[config.mk]
export PLATFORM = asap7
export DESIGN_NAME = idma_desc64_mc_arbiter
export DESIGN_NICKNAME = d
export VERILOG_FILES = /design/src/rtl/idma_desc64_mc_pkg.sv /design/src/rtl/idma_desc64_mc_rr_arb.sv /design/src/rtl/idma_desc64_mc_arbiter.sv
export SDC_FILE = /design/constraint.sdc
export NUM_CORES = 1
export LEC_CHECK = 0
export ABC_AREA = 1
export BUFFER_PORTS_ARGS = -buffer_cell BUFx4_ASAP7_75t_R
export CAP_MARGIN = 10
export CORE_MARGIN = 1.2
export CORE_UTILIZATION = 65
export CORNER = WC
export DETAILED_ROUTE_END_ITERATION = 16
export GPL_TIMING_DRIVEN = 0
export HOLD_SLACK_MARGIN = 8.0
export MAX_ROUTING_LAYER = M5
export PLACE_DENSITY = 0.86
export SYNTH_ARGS = -nofsm -noshare
export SYNTH_HDL_FRONTEND = slang
export SYNTH_SLANG_ARGS = --single-unit
[constraint.sdc]
# times in ps, capacitances in fF
create_clock -name clk_i -period 1310 [get_ports clk_i]
set_clock_uncertainty 5 [all_clocks]
set_input_delay 196.5 -clock clk_i [delete_from_list [all_inputs] [get_ports clk_i]]
set_output_delay 196.5 -clock clk_i [all_outputs]
set_load 2 [all_outputs]
[src/rtl/idma_desc64_mc_pkg.sv]
// Shared helpers for the multi-channel desc64 arbiter.
//   ch_idx_w(n)  : width of a channel index (at least 1 bit, even for a single channel)
//   cnt_w(d)     : width of a counter that must hold values 0..d inclusive
//   arb_state_e  : lock state of the round-robin arbiter
package idma_desc64_mc_pkg;

  function automatic int unsigned ch_idx_w(input int unsigned num_channels);
    return (num_channels > 1) ? $clog2(num_channels) : 1;
  endfunction

  function automatic int unsigned cnt_w(input int unsigned depth);
    return $clog2(depth + 1);
  endfunction

  typedef enum logic {
    ArbOpen   = 1'b0,  // free to pick a new winner every cycle
    ArbLocked = 1'b1   // a request was shown downstream and awaits its handshake
  } arb_state_e;

endpackage

[src/rtl/idma_desc64_mc_rr_arb.sv]
// Lock-on-valid round-robin arbiter.
//   clk_i, rst_i  : clock, synchronous active-high reset
//   req_i         : per-channel request valid
//   shown_i       : the granted request is visible downstream this cycle
//   hs_i          : the granted request completes its handshake this cycle
//   gnt_idx_o     : granted channel index
//   gnt_onehot_o  : granted channel, one-hot, zero when the granted channel has no request
//   gnt_valid_o   : the granted channel has a request
// The search starts one past the last channel that completed a handshake. Once a request
// has been shown without a handshake the grant is frozen until that handshake happens.
module idma_desc64_mc_rr_arb
  import idma_desc64_mc_pkg::*;
#(
  parameter  int unsigned NumChannels = 4,
  localparam int unsigned ChIdxW      = ch_idx_w(NumChannels)
) (
  input  logic                   clk_i,
  input  logic                   rst_i,
  input  logic [NumChannels-1:0] req_i,
  input  logic                   shown_i,
  input  logic                   hs_i,
  output logic [ChIdxW-1:0]      gnt_idx_o,
  output logic [NumChannels-1:0] gnt_onehot_o,
  output logic                   gnt_valid_o
);

  arb_state_e        state_q, state_d;
  logic [ChIdxW-1:0] ptr_q, lock_idx_q;
  logic [ChIdxW-1:0] search_idx, cand;
  logic              search_hit;

  // NOTE: state registers use non-blocking assignments so every flop samples pre-edge values.
  always_ff @(posedge clk_i) begin
    if (rst_i) begin
      state_q    <= ArbOpen;
      ptr_q      <= ChIdxW'(NumChannels - 1);  // channel 0 wins first
      lock_idx_q <= '0;
    end else begin
      state_q <= state_d;
      if (hs_i)    ptr_q      <= gnt_idx_o;
      // While locked gnt_idx_o already equals lock_idx_q, so this only captures a fresh winner.
      if (shown_i) lock_idx_q <= gnt_idx_o;
    end
  end

  always_comb begin
    state_d = state_q;
    case (state_q)
      ArbOpen:   if (shown_i && !hs_i) state_d = ArbLocked;
      ArbLocked: if (hs_i)             state_d = ArbOpen;
      default:                         state_d = ArbOpen;
    endcase
  end

  // NOTE: every always_comb output gets a default before any conditional write, so no latch is inferred.
  always_comb begin
    search_hit = 1'b0;
    search_idx = ptr_q;
    cand       = '0;
    for (int unsigned i = 1; i <= NumChannels; i++) begin
      cand = ChIdxW'((32'(ptr_q) + i) % NumChannels);
      if (!search_hit && req_i[cand]) begin
        search_hit = 1'b1;
        search_idx = cand;
      end
    end
  end

  always_comb begin
    gnt_idx_o               = (state_q == ArbLocked) ? lock_idx_q : search_idx;
    gnt_valid_o             = req_i[gnt_idx_o];
    gnt_onehot_o            = '0;
    gnt_onehot_o[gnt_idx_o] = gnt_valid_o;
  end

endmodule

[src/rtl/idma_desc64_mc_arbiter.sv]
// Merges NumChannels desc64 frontends onto one iDMA backend request/response pair.
//   clk_i, rst_i                     : clock, synchronous active-high reset
//   ch_req_i / _valid_i / _ready_o   : per-channel request channels
//   ch_rsp_o / _valid_o / _ready_i   : per-channel response channels (data is a copy of idma_rsp_i)
//   ch_busy_o                        : channel has at least one request in flight
//   idma_req_o / _valid_o / _ready_i : backend request
//   idma_rsp_i / _valid_i / _ready_o : backend response (in request order)
//   pending_cnt_o                    : total requests in flight
//   spurious_rsp_o                   : sticky, a response arrived while nothing was pending
// Each accepted request pushes its channel index into a pending FIFO; the FIFO head steers the
// next backend response back to its issuer. All handshakes are suppressed while rst_i is high.
module idma_desc64_mc_arbiter
  import idma_desc64_mc_pkg::*;
#(
  parameter  int unsigned NumChannels  = 4,
  parameter  int unsigned PendingDepth = 8,
  parameter  type         idma_req_t   = logic,
  parameter  type         idma_rsp_t   = logic,
  localparam int unsigned ChIdxW       = ch_idx_w(NumChannels),
  localparam int unsigned CntW         = cnt_w(PendingDepth)
) (
  input  logic                   clk_i,
  input  logic                   rst_i,
  input  idma_req_t              ch_req_i       [NumChannels],
  input  logic [NumChannels-1:0] ch_req_valid_i,
  output logic [NumChannels-1:0] ch_req_ready_o,
  output idma_rsp_t              ch_rsp_o       [NumChannels],
  output logic [NumChannels-1:0] ch_rsp_valid_o,
  input  logic [NumChannels-1:0] ch_rsp_ready_i,
  output logic [NumChannels-1:0] ch_busy_o,
  output idma_req_t              idma_req_o,
  output logic                   idma_req_valid_o,
  input  logic                   idma_req_ready_i,
  input  idma_rsp_t              idma_rsp_i,
  input  logic                   idma_rsp_valid_i,
  output logic                   idma_rsp_ready_o,
  output logic [CntW-1:0]        pending_cnt_o,
  output logic                   spurious_rsp_o
);

  localparam int unsigned PtrW = $clog2(PendingDepth);

  logic [ChIdxW-1:0]      fifo_q [PendingDepth];
  logic [PtrW-1:0]        wr_ptr_q, rd_ptr_q;
  logic [CntW-1:0]        fill_q;
  logic [CntW-1:0]        cnt_q  [NumChannels];
  logic                   spurious_q;
  logic                   fifo_full, fifo_empty, req_shown, push, pop;
  logic [ChIdxW-1:0]      gnt_idx, head_idx;
  logic [NumChannels-1:0] gnt_onehot;
  logic                   gnt_valid;

  function automatic logic [PtrW-1:0] ptr_inc(input logic [PtrW-1:0] p);
    return (p == PtrW'(PendingDepth - 1)) ? '0 : p + PtrW'(1);
  endfunction

  assign fifo_full  = (fill_q == CntW'(PendingDepth));
  assign fifo_empty = (fill_q == '0);
  assign head_idx   = fifo_q[rd_ptr_q];

  // A pop in the same cycle deliberately does not free a slot for a push.
  assign req_shown  = gnt_valid && !fifo_full && !rst_i;
  assign push       = req_shown && idma_req_ready_i;
  assign pop        = idma_rsp_valid_i && idma_rsp_ready_o;

  idma_desc64_mc_rr_arb #(
    .NumChannels (NumChannels)
  ) i_rr_arb (
    .clk_i        (clk_i),
    .rst_i        (rst_i),
    .req_i        (ch_req_valid_i),
    .shown_i      (req_shown),
    .hs_i         (push),
    .gnt_idx_o    (gnt_idx),
    .gnt_onehot_o (gnt_onehot),
    .gnt_valid_o  (gnt_valid)
  );

  always_comb begin
    idma_req_valid_o         = req_shown;
    idma_req_o               = ch_req_i[gnt_idx];
    ch_req_ready_o           = (idma_req_ready_i && !fifo_full && !rst_i) ? gnt_onehot : '0;
    idma_rsp_ready_o         = !fifo_empty && !rst_i && ch_rsp_ready_i[head_idx];
    ch_rsp_valid_o           = '0;
    ch_rsp_valid_o[head_idx] = idma_rsp_valid_i && !fifo_empty && !rst_i;
    for (int i = 0; i < NumChannels; i++) begin
      ch_rsp_o[i]  = idma_rsp_i;
      ch_busy_o[i] = (cnt_q[i] != '0);
    end
    pending_cnt_o  = fill_q;
    spurious_rsp_o = spurious_q;
  end

  always_ff @(posedge clk_i) begin
    if (rst_i) begin
      wr_ptr_q   <= '0;
      rd_ptr_q   <= '0;
      fill_q     <= '0;
      spurious_q <= 1'b0;
      for (int i = 0; i < NumChannels; i++) cnt_q[i] <= '0;
    end else begin
      if (push) wr_ptr_q <= ptr_inc(wr_ptr_q);
      if (pop)  rd_ptr_q <= ptr_inc(rd_ptr_q);
      case ({push, pop})
        2'b10:   fill_q <= fill_q + CntW'(1);
        2'b01:   fill_q <= fill_q - CntW'(1);
        default: fill_q <= fill_q;
      endcase
      // Same-channel push and pop cancel out.
      for (int i = 0; i < NumChannels; i++) begin
        cnt_q[i] <= cnt_q[i]
                  + CntW'(push && (gnt_idx  == ChIdxW'(i)))
                  - CntW'(pop  && (head_idx == ChIdxW'(i)));
      end
      if (idma_rsp_valid_i && fifo_empty) spurious_q <= 1'b1;
    end
  end

  // NOTE: FIFO storage has no reset; an entry is only read after the push that wrote it.
  always_ff @(posedge clk_i) begin
    if (push) fifo_q[wr_ptr_q] <= gnt_idx;
  end

endmodule
[asap7_excerpts/config.mk]
# Excerpt of asap7/config.mk
# A value set with ?= is a default, which the design's own settings replace.
export DONT_USE_CELLS          = *x1p*_ASAP7* *xp*_ASAP7*
export DONT_USE_CELLS          += SDF* ICG*
export IO_PLACER_H             ?= M4
export IO_PLACER_V             ?= M5
export MIN_ROUTING_LAYER       ?= M2
export MIN_CLK_ROUTING_LAYER   ?= M4
export MAX_ROUTING_LAYER       ?= M7
[asap7_excerpts/tech.lef]
# Excerpt of asap7/lef/asap7_tech_1x_201209.lef
LAYER M2
  TYPE ROUTING ;
  DIRECTION HORIZONTAL ;
  WIDTH 0.018 ;
  PITCH 0.045 0.036 ;
END M2
LAYER M3
  TYPE ROUTING ;
  DIRECTION VERTICAL ;
  PITCH 0.036 ;
  WIDTH 0.018 ;
END M3
LAYER M4
  TYPE ROUTING ;
  DIRECTION HORIZONTAL ;
  PITCH 0.048 ;
  WIDTH 0.024 ;
END M4
LAYER M5
  TYPE ROUTING ;
  DIRECTION VERTICAL ;
  PITCH 0.048 ;
  WIDTH 0.024 ;
END M5
LAYER M6
  TYPE ROUTING ;
  DIRECTION HORIZONTAL ;
  PITCH 0.064 ;
  WIDTH 0.032 ;
END M6
LAYER M7
  TYPE ROUTING ;
  DIRECTION VERTICAL ;
  PITCH 0.064 ;
  WIDTH 0.032 ;
  TYPE ROUTING ;
  DIRECTION VERTICAL ;
END M7
# Excerpt of asap7/lef/asap7sc7p5t_28_R_1x_220121a.lef
SITE asap7sc7p5t
  CLASS CORE ;
  SIZE 0.054 BY 0.270 ;
END asap7sc7p5t
[asap7_excerpts/setRC.tcl]
# Excerpt of asap7/setRC.tcl
# kohm/um and fF/um, for estimates until the routed wires are extracted.
set_layer_rc -layer M2 -resistance 4.62311E-02 -capacitance 1.84542E-01
set_layer_rc -layer M3 -resistance 3.63251E-02 -capacitance 1.53955E-01
set_layer_rc -layer M4 -resistance 2.03083E-02 -capacitance 1.89434E-01
set_layer_rc -layer M5 -resistance 1.93005E-02 -capacitance 1.71593E-01
set_layer_rc -layer M6 -resistance 1.18619E-02 -capacitance 1.76146E-01
set_layer_rc -layer M7 -resistance 1.25311E-02 -capacitance 1.47030E-01
set_wire_rc -signal -resistance 3.23151E-02 -capacitance 1.73323E-01
set_wire_rc -clock -resistance 5.13971E-02 -capacitance 1.44549E-01
[asap7_excerpts/cells.lib]
/* Parts of the Liberty data used for synthesis and timing (excerpt, values as in the source). It
   holds, for a selection of cell families, the type with the most instances after synthesis of run
   1. Some cells of the worst setup path after synthesis of run 1 are included. Some of that path's
   arcs have their delay table, with only the index points near the path's slews and loads. Of an
   arc's conditions, only those that set its delay on the path are kept. Further tables are
   examples, with their first few index points only. All files have the units and conditions of the
   first. Other cells, attributes and tables are omitted. */
/* asap7/lib/NLDM/asap7sc7p5t_INVBUF_RVT_SS_nldm_220122.lib.gz */
library (asap7sc7p5t_INVBUF_RVT_SS_nldm_211120) {
  delay_model : table_lookup;
  capacitive_load_unit (1,ff);
  leakage_power_unit : "1pW";
  time_unit : "1ps";
  voltage_unit : "1V";
  nom_temperature : 100;
  nom_voltage : 0.63;
  operating_conditions (PVT_0P63V_100C) {
    process : 1;
    temperature : 100;
    voltage : 0.63;
  }
  lu_table_template (delay_template_7x7_x1) {
    variable_1 : input_net_transition;
    variable_2 : total_output_net_capacitance;
  }
  cell (BUFx6f_ASAP7_75t_R) {
    area : 0.1458;
    pin (Y) {
      direction : output;
      function : "A";
      max_capacitance : 184.32;
      timing () {
        related_pin : "A";
        timing_sense : positive_unate;
        timing_type : combinational;
        cell_rise (delay_template_7x7_x1) {
          index_1 ("160, 320");
          index_2 ("2.88, 5.76");
          values ( \
            "55.0518, 59.2984", \
            "72.2747, 77.3622" \
          );
        }
      }
    }
    pin (A) {
      direction : input;
      capacitance : 1.11924;
      rise_capacitance : 1.11924;
      fall_capacitance : 1.11802;
    }
  }
  cell (INVx1_ASAP7_75t_R) {
    area : 0.04374;
    leakage_power () {
      value : 707.158;
    }
    pin (Y) {
      direction : output;
      function : "!A";
      max_capacitance : 46.08;
    }
    pin (A) {
      direction : input;
      capacitance : 0.578766;
      rise_capacitance : 0.578766;
      fall_capacitance : 0.578112;
    }
  }
}
/* asap7/lib/NLDM/asap7sc7p5t_OA_RVT_SS_nldm_211120.lib.gz */
library (asap7sc7p5t_OA_RVT_SS_nldm_211120) {
  lu_table_template (delay_template_7x7_x1) {
    variable_1 : input_net_transition;
    variable_2 : total_output_net_capacitance;
  }
  power_lut_template (power_template_7x7_x1) {
    variable_1 : input_transition_time;
    variable_2 : total_output_net_capacitance;
  }
  cell (OAI21x1_ASAP7_75t_R) {
    area : 0.11664;
    leakage_power () {
      value : 1909.21;
    }
    pin (Y) {
      direction : output;
      function : "(!A1 * !A2) + (!B)";
      max_capacitance : 46.08;
      timing () {
        related_pin : "B";
        timing_sense : negative_unate;
        timing_type : combinational;
        when : "(!A1 * A2)";
        cell_fall (delay_template_7x7_x1) {
          index_1 ("20, 40, 80, 160");
          index_2 ("0.72, 1.44, 2.88");
          values ( \
            "16.2831, 19.6217, 26.0018", \
            "21.2404, 25.5968, 32.918", \
            "27.8851, 33.9448, 43.7124", \
            "37.1255, 45.199, 58.4517" \
          );
        }
      }
      internal_power () {
        related_pin : "B";
        when : "(!A1 * A2)";
        rise_power (power_template_7x7_x1) {
          index_1 ("5, 10, 20");
          index_2 ("0.72, 1.44, 2.88");
          values ( \
            "0.260313, 0.26357, 0.266428", \
            "0.255686, 0.258936, 0.263544", \
            "0.249446, 0.253824, 0.256895" \
          );
        }
      }
    }
    pin (A1) {
      direction : input;
      capacitance : 1.02824;
      rise_capacitance : 1.02824;
      fall_capacitance : 1.01848;
    }
    pin (A2) {
      direction : input;
      capacitance : 0.874367;
      rise_capacitance : 0.874367;
      fall_capacitance : 0.872499;
    }
    pin (B) {
      direction : input;
      capacitance : 1.16756;
      rise_capacitance : 1.16664;
      fall_capacitance : 1.16756;
    }
  }
}
/* asap7/lib/NLDM/asap7sc7p5t_SEQ_RVT_SS_nldm_220123.lib */
library (asap7sc7p5t_SEQ_RVT_SS_nldm_220123) {
  power_lut_template (passive_power_template_7x1) {
    variable_1 : input_transition_time;
  }
  cell (DFFHQNx1_ASAP7_75t_R) {
    area : 0.2916;
    leakage_power () {
      value : 3148.24;
    }
    pin (QN) {
      direction : output;
      function : "IQN";
      max_capacitance : 46.08;
    }
    pin (CLK) {
      direction : input;
      capacitance : 0.446638;
      rise_capacitance : 0.446567;
      fall_capacitance : 0.446638;
      internal_power () {
        when : "(!D * !QN)";
        fall_power (passive_power_template_7x1) {
          index_1 ("5, 10");
          values ( \
            "0.451302, 0.449199" \
          );
        }
      }
    }
    pin (D) {
      direction : input;
      capacitance : 0.524726;
      rise_capacitance : 0.524726;
      fall_capacitance : 0.518657;
    }
    ff (IQN,IQNN) {
      clocked_on : "CLK";
      next_state : "!D";
    }
  }
}
/* asap7/lib/NLDM/asap7sc7p5t_SIMPLE_RVT_SS_nldm_211120.lib.gz */
library (asap7sc7p5t_SIMPLE_RVT_SS_nldm_211120) {
  lu_table_template (delay_template_7x7_x1) {
    variable_1 : input_net_transition;
    variable_2 : total_output_net_capacitance;
  }
  cell (AND2x2_ASAP7_75t_R) {
    area : 0.08748;
    pin (Y) {
      direction : output;
      function : "(A * B)";
      max_capacitance : 92.16;
      timing () {
        related_pin : "B";
        timing_sense : positive_unate;
        timing_type : combinational;
        cell_rise (delay_template_7x7_x1) {
          index_1 ("10, 20, 40");
          index_2 ("1.44, 2.88, 5.76");
          values ( \
            "29.6422, 35.3243, 45.3045", \
            "32.8624, 38.5289, 48.544", \
            "39.1545, 44.7979, 54.791" \
          );
        }
      }
    }
    pin (A) {
      direction : input;
      capacitance : 0.447496;
      rise_capacitance : 0.447496;
      fall_capacitance : 0.437154;
    }
    pin (B) {
      direction : input;
      capacitance : 0.490388;
      rise_capacitance : 0.489888;
      fall_capacitance : 0.490388;
    }
  }
  cell (NAND2x1_ASAP7_75t_R) {
    area : 0.08748;
    pin (Y) {
      direction : output;
      function : "(!A) + (!B)";
      max_capacitance : 46.08;
      timing () {
        related_pin : "B";
        timing_sense : negative_unate;
        timing_type : combinational;
        cell_fall (delay_template_7x7_x1) {
          index_1 ("20, 40, 80");
          index_2 ("1.44, 2.88, 5.76");
          values ( \
            "17.3212, 23.6727, 36.3268", \
            "22.6604, 30.5918, 43.5317", \
            "29.4689, 40.4363, 56.6554" \
          );
        }
      }
    }
    pin (A) {
      direction : input;
      capacitance : 0.924899;
      rise_capacitance : 0.924899;
      fall_capacitance : 0.89242;
    }
    pin (B) {
      direction : input;
      capacitance : 0.924444;
      rise_capacitance : 0.924352;
      fall_capacitance : 0.924444;
    }
  }
  cell (NOR2x1_ASAP7_75t_R) {
    area : 0.08748;
    pin (Y) {
      direction : output;
      function : "(!A * !B)";
      max_capacitance : 46.08;
      timing () {
        related_pin : "B";
        timing_sense : negative_unate;
        timing_type : combinational;
        cell_fall (delay_template_7x7_x1) {
          index_1 ("20, 40, 80, 160");
          index_2 ("0.72, 1.44");
          values ( \
            "15.4593, 19.281", \
            "20.5977, 25.8017", \
            "27.8939, 35.2207", \
            "38.4387, 48.4326" \
          );
        }
      }
    }
    pin (A) {
      direction : input;
      capacitance : 0.940205;
      rise_capacitance : 0.913092;
      fall_capacitance : 0.940205;
    }
    pin (B) {
      direction : input;
      capacitance : 0.955654;
      rise_capacitance : 0.955654;
      fall_capacitance : 0.953931;
    }
  }
}
=== Cells and area after synthesis of run 1, for the excerpt's cell types ===
{| class="wikitable"
|+ Instances and area
! cell !! count !! area of all instances (um^2)
|-
| INVx1 || 58 || 2.537
|-
| DFFHQNx1 || 51 || 14.872
|-
| OAI21x1 || 49 || 5.715
|-
| NAND2x1 || 45 || 3.937
|-
| NOR2x1 || 36 || 3.149
|-
| AND2x2 || 22 || 1.925
|-
| BUFx6f || 1 || 0.146
|-
| other types (23) || 171 || 20.456
|-
| all cells || 433 || 52.736
|}

=== Cell delays on the worst setup path before layout of run 1 ===
Ideal clock, no wire load.

* Path kind: input to output
* Input arrival: 196.5 ps

{| class="wikitable"
|+ Arc by arc
! cell !! timing arc !! edge in and out !! input transition (ps) !! load (fF) !! cell delay (ps) !! output arrival (ps)
|-
| INVx1 || A->Y || fall->rise || 0.0 || 2.90 || 22.2 || 218.7
|-
| NOR2x1 || B->Y || rise->fall || 44.6 || 0.94 || 23.1 || 241.8
|-
| NOR2x1 || A->Y || fall->rise || 21.8 || 1.88 || 26.4 || 268.2
|-
| NAND2x1 || B->Y || rise->fall || 34.5 || 3.15 || 29.9 || 298.1
|-
| NAND2x2 || A->Y || fall->rise || 37.5 || 4.02 || 35.3 || 333.4
|-
| NOR2x2 || B->Y || rise->fall || 43.1 || 2.15 || 24.0 || 357.4
|-
| INVx1 || A->Y || fall->rise || 27.8 || 1.17 || 20.6 || 377.9
|-
| OAI21x1 || B->Y || rise->fall || 24.8 || 1.03 || 19.0 || 396.9
|-
| AOI21x1 || A1->Y || fall->rise || 20.5 || 5.20 || 47.3 || 444.2
|-
| OAI21x1 || B->Y || rise->fall || 84.2 || 1.54 || 35.2 || 479.4
|-
| AOI21x1 || A1->Y || fall->rise || 38.4 || 14.12 || 108.4 || 587.8
|-
| BUFx6f || A->Y || rise->rise || 206.0 || 5.48 || 64.1 || 651.9
|-
| AND2x2 || B->Y || rise->rise || 26.3 || 2.00 || 37.0 || 688.9
|}

* Data arrival time: 688.9 ps
* Data required time: 1108.5 ps
* Setup slack: 419.6 ps

==> reports/metrics.yaml, run 1 <==
setup_path:
  slowest_stage: "AOI21x1_ASAP7_75t_R"
  worstReg2RegStart: "i_rr_arb.ptr_q[0]$_SDFFE_PP1P_"
  start_kind: "primary input"
  cpMostUsedCell: "NAND2x1_ASAP7_75t_R"
  worstRegToRegCells: 16
  timing.critical_path.to_type: "output pin"
  endpoint_required_time_on_the_critical_path_ps: 1109
  worst_path_arrival_time_ps: 831
  critical_path.max_stage_delay_ps: 124
  critical_path.cell_chain: "BUFx4 > INVx1 > NAND2x1 > NAND2x1 > NAND2x1 > NAND2x2 > NOR2x2 > INVx1 > OAI21x1 > AOI21x1 > OAI21x1 > AOI21x1 > BUFx6f > AND2x2 > BUFx4"
  crit_type: "in -> out"
  timing.critical_path.from: "ch_req_valid_i[3]"
  crit_path_max_fanout: 10
placed_design:
  portBuffers: 39
  pre_cts_slack_ps: 273
  dpl_wire_length_um: 728
  gpl.final_weighted_congestion: 0.600
logic_synthesis:
  synth_area_per_cell_um2: 0.122
  synth_top_cell_area_share_pct: 28.2
  synth-seq-area-share_pct: 28.2
  post-synth-top-area-cell: "DFFHQNx1_ASAP7_75t_R"
  synthesis.instances: 433
  yosys-top-cells-area: "DFFHQNx1_ASAP7_75t_R (28%), OAI21x1_ASAP7_75t_R (11%), AOI21x1_ASAP7_75t_R (8.2%), NAND2x1_ASAP7_75t_R (7.5%), NOR2x1_ASAP7_75t_R (6.0%)"
  ys_types: 30
  post_synth_instance_area_um2: 52.7
  synth_warnings: 1
  ys_ff_latch: 51
  postSynthNetCount: 455
power_and_ir_drop:
  proportion_of_power_drawn_by_the_clock_network_pct: 7.9
  power_switching_uw: 115
  p_total_uw: 237
  power.switching_fraction_pct: 48.5
  powerDensity_mw_per_mm2: 3980
  combinationalPowerShare_pct: 67.7
  power.static_leakage_uw: 0.786
  worst_ir_drop_vdd_mv: 1.35
  seqPwrFrac_pct: 24.4
  internal_power_uw: 121
floorplan:
  top_level_ports: 41
  die_w_um: 11.4
  floorplan.core_area_um2: 77.4
  die_h_um: 11.4
  rows: 32
  floorplan.initialDensity_pct: 68.1
  floorplan.die_area_um2: 130
clock_network:
  cts.reportedPaths.clkPinSlew_ps: 86
  cts.htree.levels: 2
  clockBufferDepth: 2
  cts_repair_resize_count: 0
  root_buffer: "BUFx2_ASAP7_75t_R"
  cts.sinks: 51
  cts_tree: "built"
  clkLatencyLatePin_ps: 94
  holdBufCountCts: 0
  inserted_clock_buffers: 5
  post-cts-setup-buffers: 0
grt:
  m4_usage_pct: 1.85
  grt_pass1_wl_mm: 1.52
  global_route.peak_usage_layer: "M2"
  grt_start_max_net_pins: 20
  grt_use_m3_pct: 17.6
  globalRoute.totalOverflow: 0
  gr-usage-all-layers_pct: 11.0
  globalRoutem2Util_pct: 19.6
  first_global_vias: 3425
timing:
  rsz0062_at_grt: "no"
  clock.fmax_ghz: 0.969
  finalSetupViolations: 0
  worst-slew-pin-transition_ps: 256
  post-route-period-util_pct: 78.8
  finalHoldViolations: 0
  final.min_clock_period_ps: 1032
  setup_ws_ps: 278
  timing.final.max_slew_violations: 0
  holdWs_ps: 68.6
  fin_tns_setup_ps: 0
  slew_headroom_pct: 20.2
status:
  run_status: "finished, final reports clean"
cells_and_area:
  drive_gt1_share_pct: 28.7
  area.growth.synth_to_final_pct: 12.8
  layout.filler_cells: 428
  nets: 501
  layout_utilization_pct: 76.8
  antennaDiodeCount: 0
routing:
  ant_nets: 0
  drt_first_iter_violations: 41
  detail_route.wirelength_um: 864
  via_per_inst: 6.54
  drc_errors: 0
  via_count: 3556
  firstDrtPassIters: 4
  drt-wirelength-per-cell_um: 1.59
job:
  cap_viol_max_count: 0
hold_path:
  hp-class: "reg -> reg"
  min_delay_path_depth: 1
  min-delay-start: "fifo_q[1][1]$_DFFE_PP_"
[cell usage after synthesis (all sizes together)]
cell,number
OA21,7
FA,5
OR3,2
BUF,18
XOR2,10
NAND2,48
OA211,1
AOI211,1
AOI21,37
DFFHQN,51
NOR2,45
AND3,23
AO21,30
OAI21,49
AND2,26
XNOR2,5
INV,62
NAND3,12
NOR3,1
[routing by layer]
layer  part of all wire (%)  routed length [um]
M2                       40                 345
M3                       51                 443
M4                      6.5                  56
M5                      2.1                  18
M6                        0                   0
M7                        0                   0
[flip-flops by register name (all words and copies together) (netlist names), named ones only]
signal               flops
cnt_q                   16
fifo_q                  16
pending_cnt_o            4
rd_ptr_q                 3
wr_ptr_q                 3
i_rr_arb.lock_idx_q      2
i_rr_arb.ptr_q           2
i_rr_arb.state_q         1
spurious_rsp_o           1
[through the flow]
step / cell area, um2 / std cells
after floorplan: 52.7 / 433
after global placement: 58.6 / 536
after detailed placement: 58.6 / 536
after CTS: 59.5 / 544
after global routing: 59.5 / 544
final: 59.5 / 544
[cell type report]
| class | instances | area (um2) | share of cell area (%) |
|---|---|---|---|
| Buffer | 18 | 1.76 | 2.96 |
| Clock buffer | 5 | 0.365 | 0.613 |
| Clock inverter | 3 | 0.554 | 0.931 |
| Inverter | 62 | 2.78 | 4.68 |
| Multi-Input combinational cell | 302 | 33.3 | 56.0 |
| Sequential cell | 51 | 14.9 | 25.0 |
| Tap cell | 64 | 1.87 | 3.14 |
| Timing Repair Buffer | 39 | 3.98 | 6.69 |
[logic make-up (layout without fill, tap and decap cells)]
kind of cell,after synthesis,in the layout,share of synthesized area [%]
AO/OA/AOI/OAI,125,125,25.9
XOR/XNOR,15,15,4.59
adder cells (fa/ha/maj),5,5,1.94
buffers and inverters,80,127,8.63
flip-flops,51,51,28.2
AND/OR/NAND/NOR,157,157,30.7
[cell usage in the layout, fill, tap and decap left out, drive strengths merged, types with 7 or more instances in the layout]
cell type  Yosys  layout
DFFHQN        51      51
OA21           7       7
NOR2          45      45
AND2          26      26
OAI21         49      49
AND3          23      23
INV           62      64
BUF           18      62
NAND2         48      48
XOR2          10      10
AO21          30      30
NAND3         12      12
AOI21         37      37
[power by group through the flow]
stage | registers [uW] | logic (uW) | clock network (uW)
global placement | 59.2 | 158 | 0
detailed placement | 59.4 | 161 | 0
global route | 58.4 | 169 | 20.1
floorplan | 58.6 | 134 | 0
CTS | 57.8 | 161 | 18.8
finish | 57.7 | 160 | 18.7
[worst paths after layout]
path / end / slack (ps)
hold reg to reg: fifo_q[1][1]$_DFFE_PP_ / 69
hold / removal: fifo_q[1][1]$_DFFE_PP_ / 69
setup reg to reg: cnt_q[3][2]$_SDFF_PP0_ / 535
setup / recovery: ch_req_ready_o[1] / 278
[worst max-delay path: cells and delay by family]
kind	cells	cell delay [ps]
AOI/OAI and AO/OA	4	240
buffers and inverters	5	206
and+or+nand+nor	6	181
Note: power is estimated with default switching activity, not from simulation.
==> run 2: changes to the inputs <==
- ABC_AREA: 1 -> 0
- CORE_UTILIZATION: 65 -> 59
- PLACE_DENSITY: 0.86 -> 0.8
- clock period: 1310 -> 1040 ps (I/O delays scaled with it)
==> run 2 against run 1 <==
First-iteration DRC count rose by 98%. Setup slack improved by 2.6 ps. Hold slack improved by 5.5 ps. Area after synthesis fell by 9.0%. Sequential cell count did not move. Cell area fell by 8.1%. Sequential power rose by 25%. Power fell by 7.9%. Clock power rose by 41%. Critical path depth fell by 7. Sequential share of layout area rose by 2.2 points. Combinational power fell by 25%.
==> reports/metrics.yaml, run 2 <==
hold_path:
  min-delay-start: "fifo_q[2][0]$_DFFE_PP_"
  min_delay_path_depth: 1
  hp-class: "reg -> reg"
clock_network:
  cts.reportedPaths.clkPinSlew_ps: 71
  holdBufCountCts: 0
  post-cts-setup-buffers: 0
  cts_tree: "built"
  root_buffer: "BUFx2_ASAP7_75t_R"
  cts_repair_resize_count: 0
  clkLatencyLatePin_ps: 87
  cts.sinks: 51
  cts.htree.levels: 2
  clockBufferDepth: 2
  inserted_clock_buffers: 5
timing:
  clock.fmax_ghz: 1.32
  post-route-period-util_pct: 73.0
  fin_tns_setup_ps: 0
  rsz0062_at_grt: "no"
  worst-slew-pin-transition_ps: 135
  slew_headroom_pct: 57.7
  timing.final.max_slew_violations: 0
  finalHoldViolations: 0
  final.min_clock_period_ps: 759
  finalSetupViolations: 0
grt:
  grt_use_m3_pct: 17.1
  grt_pass1_wl_mm: 1.47
  gr-usage-all-layers_pct: 10.7
  globalRoutem2Util_pct: 18.1
  globalRoute.totalOverflow: 0
  first_global_vias: 3270
  global_route.peak_usage_layer: "M2"
  grt_start_max_net_pins: 16
  m4_usage_pct: 2.21
floorplan:
  floorplan.core_area_um2: 77.4
  die_w_um: 11.4
  rows: 32
  die_h_um: 11.4
  top_level_ports: 41
  floorplan.initialDensity_pct: 61.9
  floorplan.die_area_um2: 130
routing:
  detail_route.wirelength_um: 892
  drc_errors: 0
  drt_first_iter_violations: 81
  via_count: 3519
  drt-wirelength-per-cell_um: 1.80
  ant_nets: 0
  via_per_inst: 7.11
  firstDrtPassIters: 4
power_and_ir_drop:
  powerDensity_mw_per_mm2: 3990
  p_total_uw: 218
  worst_ir_drop_vdd_mv: 1.10
  power.static_leakage_uw: 0.763
status:
  run_status: "finished, final reports clean"
logic_synthesis:
  ys_ff_latch: 51
  post_synth_instance_area_um2: 48.0
  synth-seq-area-share_pct: 31.0
  synthArstFlopShare_pct: 0
  postSynthNetCount: 407
  synth_area_per_cell_um2: 0.125
  leading_post_synthesis_cells_by_instance_count: "DFFHQNx1_ASAP7_75t_R (51), INVx1_ASAP7_75t_R (50), AND2x2_ASAP7_75t_R (29)"
  synth_warnings: 1
  post-synth-top-area-cell: "DFFHQNx1_ASAP7_75t_R"
  yosys-top-cells-area: "DFFHQNx1_ASAP7_75t_R (31%), XNOR2x2_ASAP7_75t_R (6.7%), AND2x2_ASAP7_75t_R (5.3%), INVx1_ASAP7_75t_R (4.6%), AND4x1_ASAP7_75t_R (3.8%)"
  synthesis.instances: 385
  synth_top_cell_area_share_pct: 31.0
  synthMostInstantiatedCell: "DFFHQNx1_ASAP7_75t_R"
  ys_types: 33
  ys_dominant_reg_cell: "DFFHQNx1_ASAP7_75t_R"
setup_path:
  worstRegToRegCells: 13
  endpoint_required_time_on_the_critical_path_ps: 879
  worst_path_arrival_time_ps: 598
  timing.critical_path.to_type: "output pin"
  timing.critical_path.from: "i_rr_arb.ptr_q[0]$_SDFFE_PP1P_"
  crit_type: "reg -> out"
  start_kind: "flip-flop"
  crit_path_max_fanout: 9
job:
  cap_viol_max_count: 0
placed_design:
  dpl_wire_length_um: 715
  gpl.final_weighted_congestion: 0.615
  portBuffers: 39
  cell_count_post_placement: 488
cells_and_area:
  antennaDiodeCount: 0
  area.growth.synth_to_final_pct: 14.0
  nets: 453
  layout.cells.most_common_list: "DFFHQNx1_ASAP7_75t_R (51), INVx1_ASAP7_75t_R (50), BUFx4_ASAP7_75t_R (39), AND2x2_ASAP7_75t_R (29), BUFx2_ASAP7_75t_R (22)"
  finish.cell_count_without_fillers: 495
  layout.cells.most_common: "DFFHQNx1_ASAP7_75t_R"
  drive_gt1_share_pct: 36.4
[run 2: cell types whose count changed after synthesis, sizes merged, moves of 18 or more]
| cell | before | now |
|---|---|---|
| AND4 | 0 | 18 |
| AOI21 | 37 | 11 |
| NAND2 | 48 | 20 |
| NOR2 | 45 | 15 |
| OAI21 | 49 | 10 |
[run 2: cell families after synthesis]
group	count (synthesis)	synth area share, %
AOI/OAI and AO/OA	89	21.6
xor gates and xnor gates	20	6.69
adders and majority gates	5	2.13
buffers and inverters	71	8.84
DFF	51	31.0
and+or+nand+nor	149	29.8
[run 2: worst max-delay path, stage by stage (launching register included)]
cell	delay, ps
DFFHQNx1_ASAP7_75t_R	117
INVx1_ASAP7_75t_R	38
AO221x1_ASAP7_75t_R	49
OA211x2_ASAP7_75t_R	59
OR2x2_ASAP7_75t_R	38
BUFx2_ASAP7_75t_R	46
OR4x1_ASAP7_75t_R	86
INVx1_ASAP7_75t_R	32
BUFx4_ASAP7_75t_R	44
[run 2: layer usage]
layer	vias up	wire [um]
M3	200	448
M1	1411	-
M7	-	0
M6	0	0
M2	1880	332
M4	28	82
M5	0	28
[run 2: through the flow]
stage                     area [um2]  hold slack [ps]  setup slack (ps)  util (%)
after floorplan                 48.0             70.9               332         -
after global placement          53.8             74.0               270      69.5
after detailed placement        53.8             76.1               263      69.5
after CTS                       54.7             74.5               281      70.6
after global routing            54.7             77.9               256      70.6
final                           54.7             74.1               281      70.6
[run 2: final cells by class]
cell class | count | area [um2]
buffer | 21 | 2.06
clock buffer | 6 | 0.802
tap | 64 | 1.87
inverter | 50 | 2.19
timing repair buffer | 39 | 3.98
sequential | 51 | 14.9
fill | 422 | 22.8
clock inverter | 1 | 0.0729
multi-input combinational | 263 | 28.9
[run 2: report_power, final]
group          switching [uW]  internal [uW]  total (uW)  leakage (uW)
logic                    57.8           61.5         120         0.608
registers                8.14           63.7        72.0         0.139
clock network            14.4           11.8        26.3        0.0157
total                    80.4            137         218         0.763
[run 2: final timing paths]
kind | slack [ps] | to
max | 281 | ch_req_ready_o[2]
min | 74 | fifo_q[2][0]$_DFFE_PP_
max reg2reg | 344 | pending_cnt_o[2]$_SDFFE_PP0P_
min reg2reg | 74 | fifo_q[2][0]$_DFFE_PP_
==> run 3: changes to the inputs <==
- CORE_UTILIZATION: 59 -> 54
- PLACE_DENSITY: 0.8 -> 0.77
- clock period: 1040 -> 690 ps (I/O delays scaled with it)
==> run 3 against run 2 <==
Clock power is 14% higher. Wire length is 0.78% higher. Critical path depth is 5 higher. Sequential power is 50% higher. Combinational power is 57% higher. Global-route usage is 0.27 points lower. Die area is 7.3% higher. Non-clock buffer count is 10 higher. Sequential share of layout area is 0.45 points lower. Final cell count is 3.0% higher. First-iteration DRC count is 73% higher. Count of clock-buffer cells in the layout stayed put. Largest cell class unchanged.
==> reports/metrics.yaml, run 3 (synthesis gave the netlist of run 2 again) <==
grt:
  globalRoute.totalOverflow: 0
  grt_pass1_wl_mm: 1.46
  grt_start_max_net_pins: 16
  first_global_vias: 3257
  gr-usage-all-layers_pct: 10.4
hold_path:
  hp-class: "in -> reg"
  min_delay_path_depth: 3
routing:
  firstDrtPassIters: 4
  via_per_inst: 6.98
  drt_first_iter_violations: 140
  ant_nets: 0
  detail_route.wirelength_um: 899
  via_count: 3561
  drc_errors: 0
  drt-wirelength-per-cell_um: 1.76
job:
  cap_viol_max_count: 0
cells_and_area:
  finish.cell_count_without_fillers: 510
  layout.cell_area.non_filler_um2: 55.6
  area.growth.synth_to_final_pct: 15.9
  drive_gt1_share_pct: 39.6
  layout.cells.most_common: "DFFHQNx1_ASAP7_75t_R"
  antennaDiodeCount: 0
  nets: 463
  layout.cells.most_common_list: "DFFHQNx1_ASAP7_75t_R (51), INVx1_ASAP7_75t_R (50), BUFx4_ASAP7_75t_R (39), BUFx2_ASAP7_75t_R (31), AND2x2_ASAP7_75t_R (29)"
placed_design:
  cell_count_post_placement: 492
  gpl.final_weighted_congestion: 0.607
  dpl_wire_length_um: 714
  portBuffers: 39
  postPlaceCellArea_um2: 53.9
clock_network:
  root_buffer: "BUFx2_ASAP7_75t_R"
  clkLatencyLatePin_ps: 89
  inserted_clock_buffers: 5
  cts.reportedPaths.clkPinSlew_ps: 68
  cts.htree.levels: 2
  clockBufferDepth: 2
  cts_tree: "built"
  holdBufCountCts: 0
  cts.sinks: 51
setup_path:
  critical_path.max_stage_delay_ps: 104
  endpoint_required_time_on_the_critical_path_ps: 753
  timing.critical_path.to_type: "flip-flop"
  critical_path_buffer_and_inverter_count: 4
  worstRegToRegCells: 13
  critical_path.cell_chain: "BUFx12f > BUFx12f > OA211x2 > OA21x2 > OR4x1 > AOI21x1 > OA211x2 > BUFx3 > FAx1 > INVx1 > AND3x1 > AO22x1 > AO21x1"
  critical_path_depth: 13
  start_kind: "flip-flop"
  slowest_stage: "DFFHQNx1_ASAP7_75t_R"
  path_delay_family: "compound AO/OA/AOI/OAI gates"
  crit_path_max_fanout: 10
  worst_path_arrival_time_ps: 732
  crit_type: "reg -> reg"
floorplan:
  top_level_ports: 41
  rows: 34
  die_w_um: 11.8
  floorplan.die_area_um2: 140
  die_h_um: 11.8
  floorplan.core_area_um2: 85.8
  floorplan.initialDensity_pct: 55.9
timing:
  rsz0062_at_grt: "yes"
  clock.fmax_ghz: 1.49
  final.min_clock_period_ps: 669
  timing.final.max_slew_violations: 0
  post-route-period-util_pct: 97.0
  finalSetupViolations: 0
  finalHoldViolations: 0
  slew_headroom_pct: 63.2
  worst-slew-pin-transition_ps: 118
power_and_ir_drop:
  p_total_uw: 327
  worst_ir_drop_vdd_mv: 1.54
  power.static_leakage_uw: 0.781
  powerDensity_mw_per_mm2: 5870
status:
  run_status: "finished, final reports clean"
## run 3: cell types whose count changed in the layout (fill, tap and decap cells not counted), sizes merged
cell,before,now
INV,51,52
BUF,66,76
## run 3: repair_timing
item,in CTS,in global routing
setup endpoints to repair,4,10
cloned,0,0
resized for setup,0,9
pin swaps,4,9
setup buffers,3,8
## run 3: power by group
| part | total, uW | leakage [uW] | internal [uW] | switching [uW] |
|---|---|---|---|---|
| Sequential | 108 | 0.139 | 96.0 | 12.1 |
| Combinational | 188 | 0.634 | 98.7 | 89.0 |
| Clock | 30.0 | 0.00778 | 8.02 | 21.9 |
## run 3: layout make-up
type	count	area, um2
fillers	489	30.2
multi-input cells	263	29.1
well taps	68	1.98
repair buffers	50	4.86
flip-flops and latches	51	14.9
inverters	50	2.19
clock buffers	6	0.437
clock inverters	2	0.146
plain buffers	20	2.00
## run 3: worst paths after layout
check | startpoint | to | slack, ps
max | flip-flop | pending_cnt_o[2]$_SDFFE_PP0P_ | 21
min | idma_rsp_valid_i | spurious_rsp_o$_SDFFE_PP0P_ | 73
max reg2reg | flip-flop | pending_cnt_o[2]$_SDFFE_PP0P_ | 21
min reg2reg | fifo_q[0][0]$_DFFE_PP_ | fifo_q[0][0]$_DFFE_PP_ | 73
## run 3: layer usage
| metal | GRT usage (%) | vias up | wire length [um] |
|---|---|---|---|
| M4 | 1.82 | 34 | 65 |
| M5 | 2.27 | 0 | 29 |
| M6 | - | 0 | 0 |
| M1 | - | 1432 | - |
| M7 | - | - | 0 |
| M2 | 17.7 | 1924 | 357 |
| M3 | 16.8 | 171 | 447 |
## run 3: stage by stage
stage / setup slack [ps] / TNS [ps] / utilization [%] / hold slack (ps)
6_report: 21.0 / 0 / 64.8 / 73.4
3_3_place_gp: -25.3 / -72.0 / 62.9 / 75.1
4_1_cts: 0.965 / 0 / 63.9 / 71.1
2_1_floorplan: 34.5 / 0 / - / 70.9
5_1_grt: -1.82 / -1.82 / 64.8 / 67.5
3_5_place_dp: -32.3 / -92.2 / 62.9 / 75.7
## run 3: tightest hold or removal path: cells and delay by family
kind,cells,cell delay (ps)
AND/OR/NAND/NOR,1,27
AO/OA/AOI/OAI,1,31
buffers and inverters,1,35
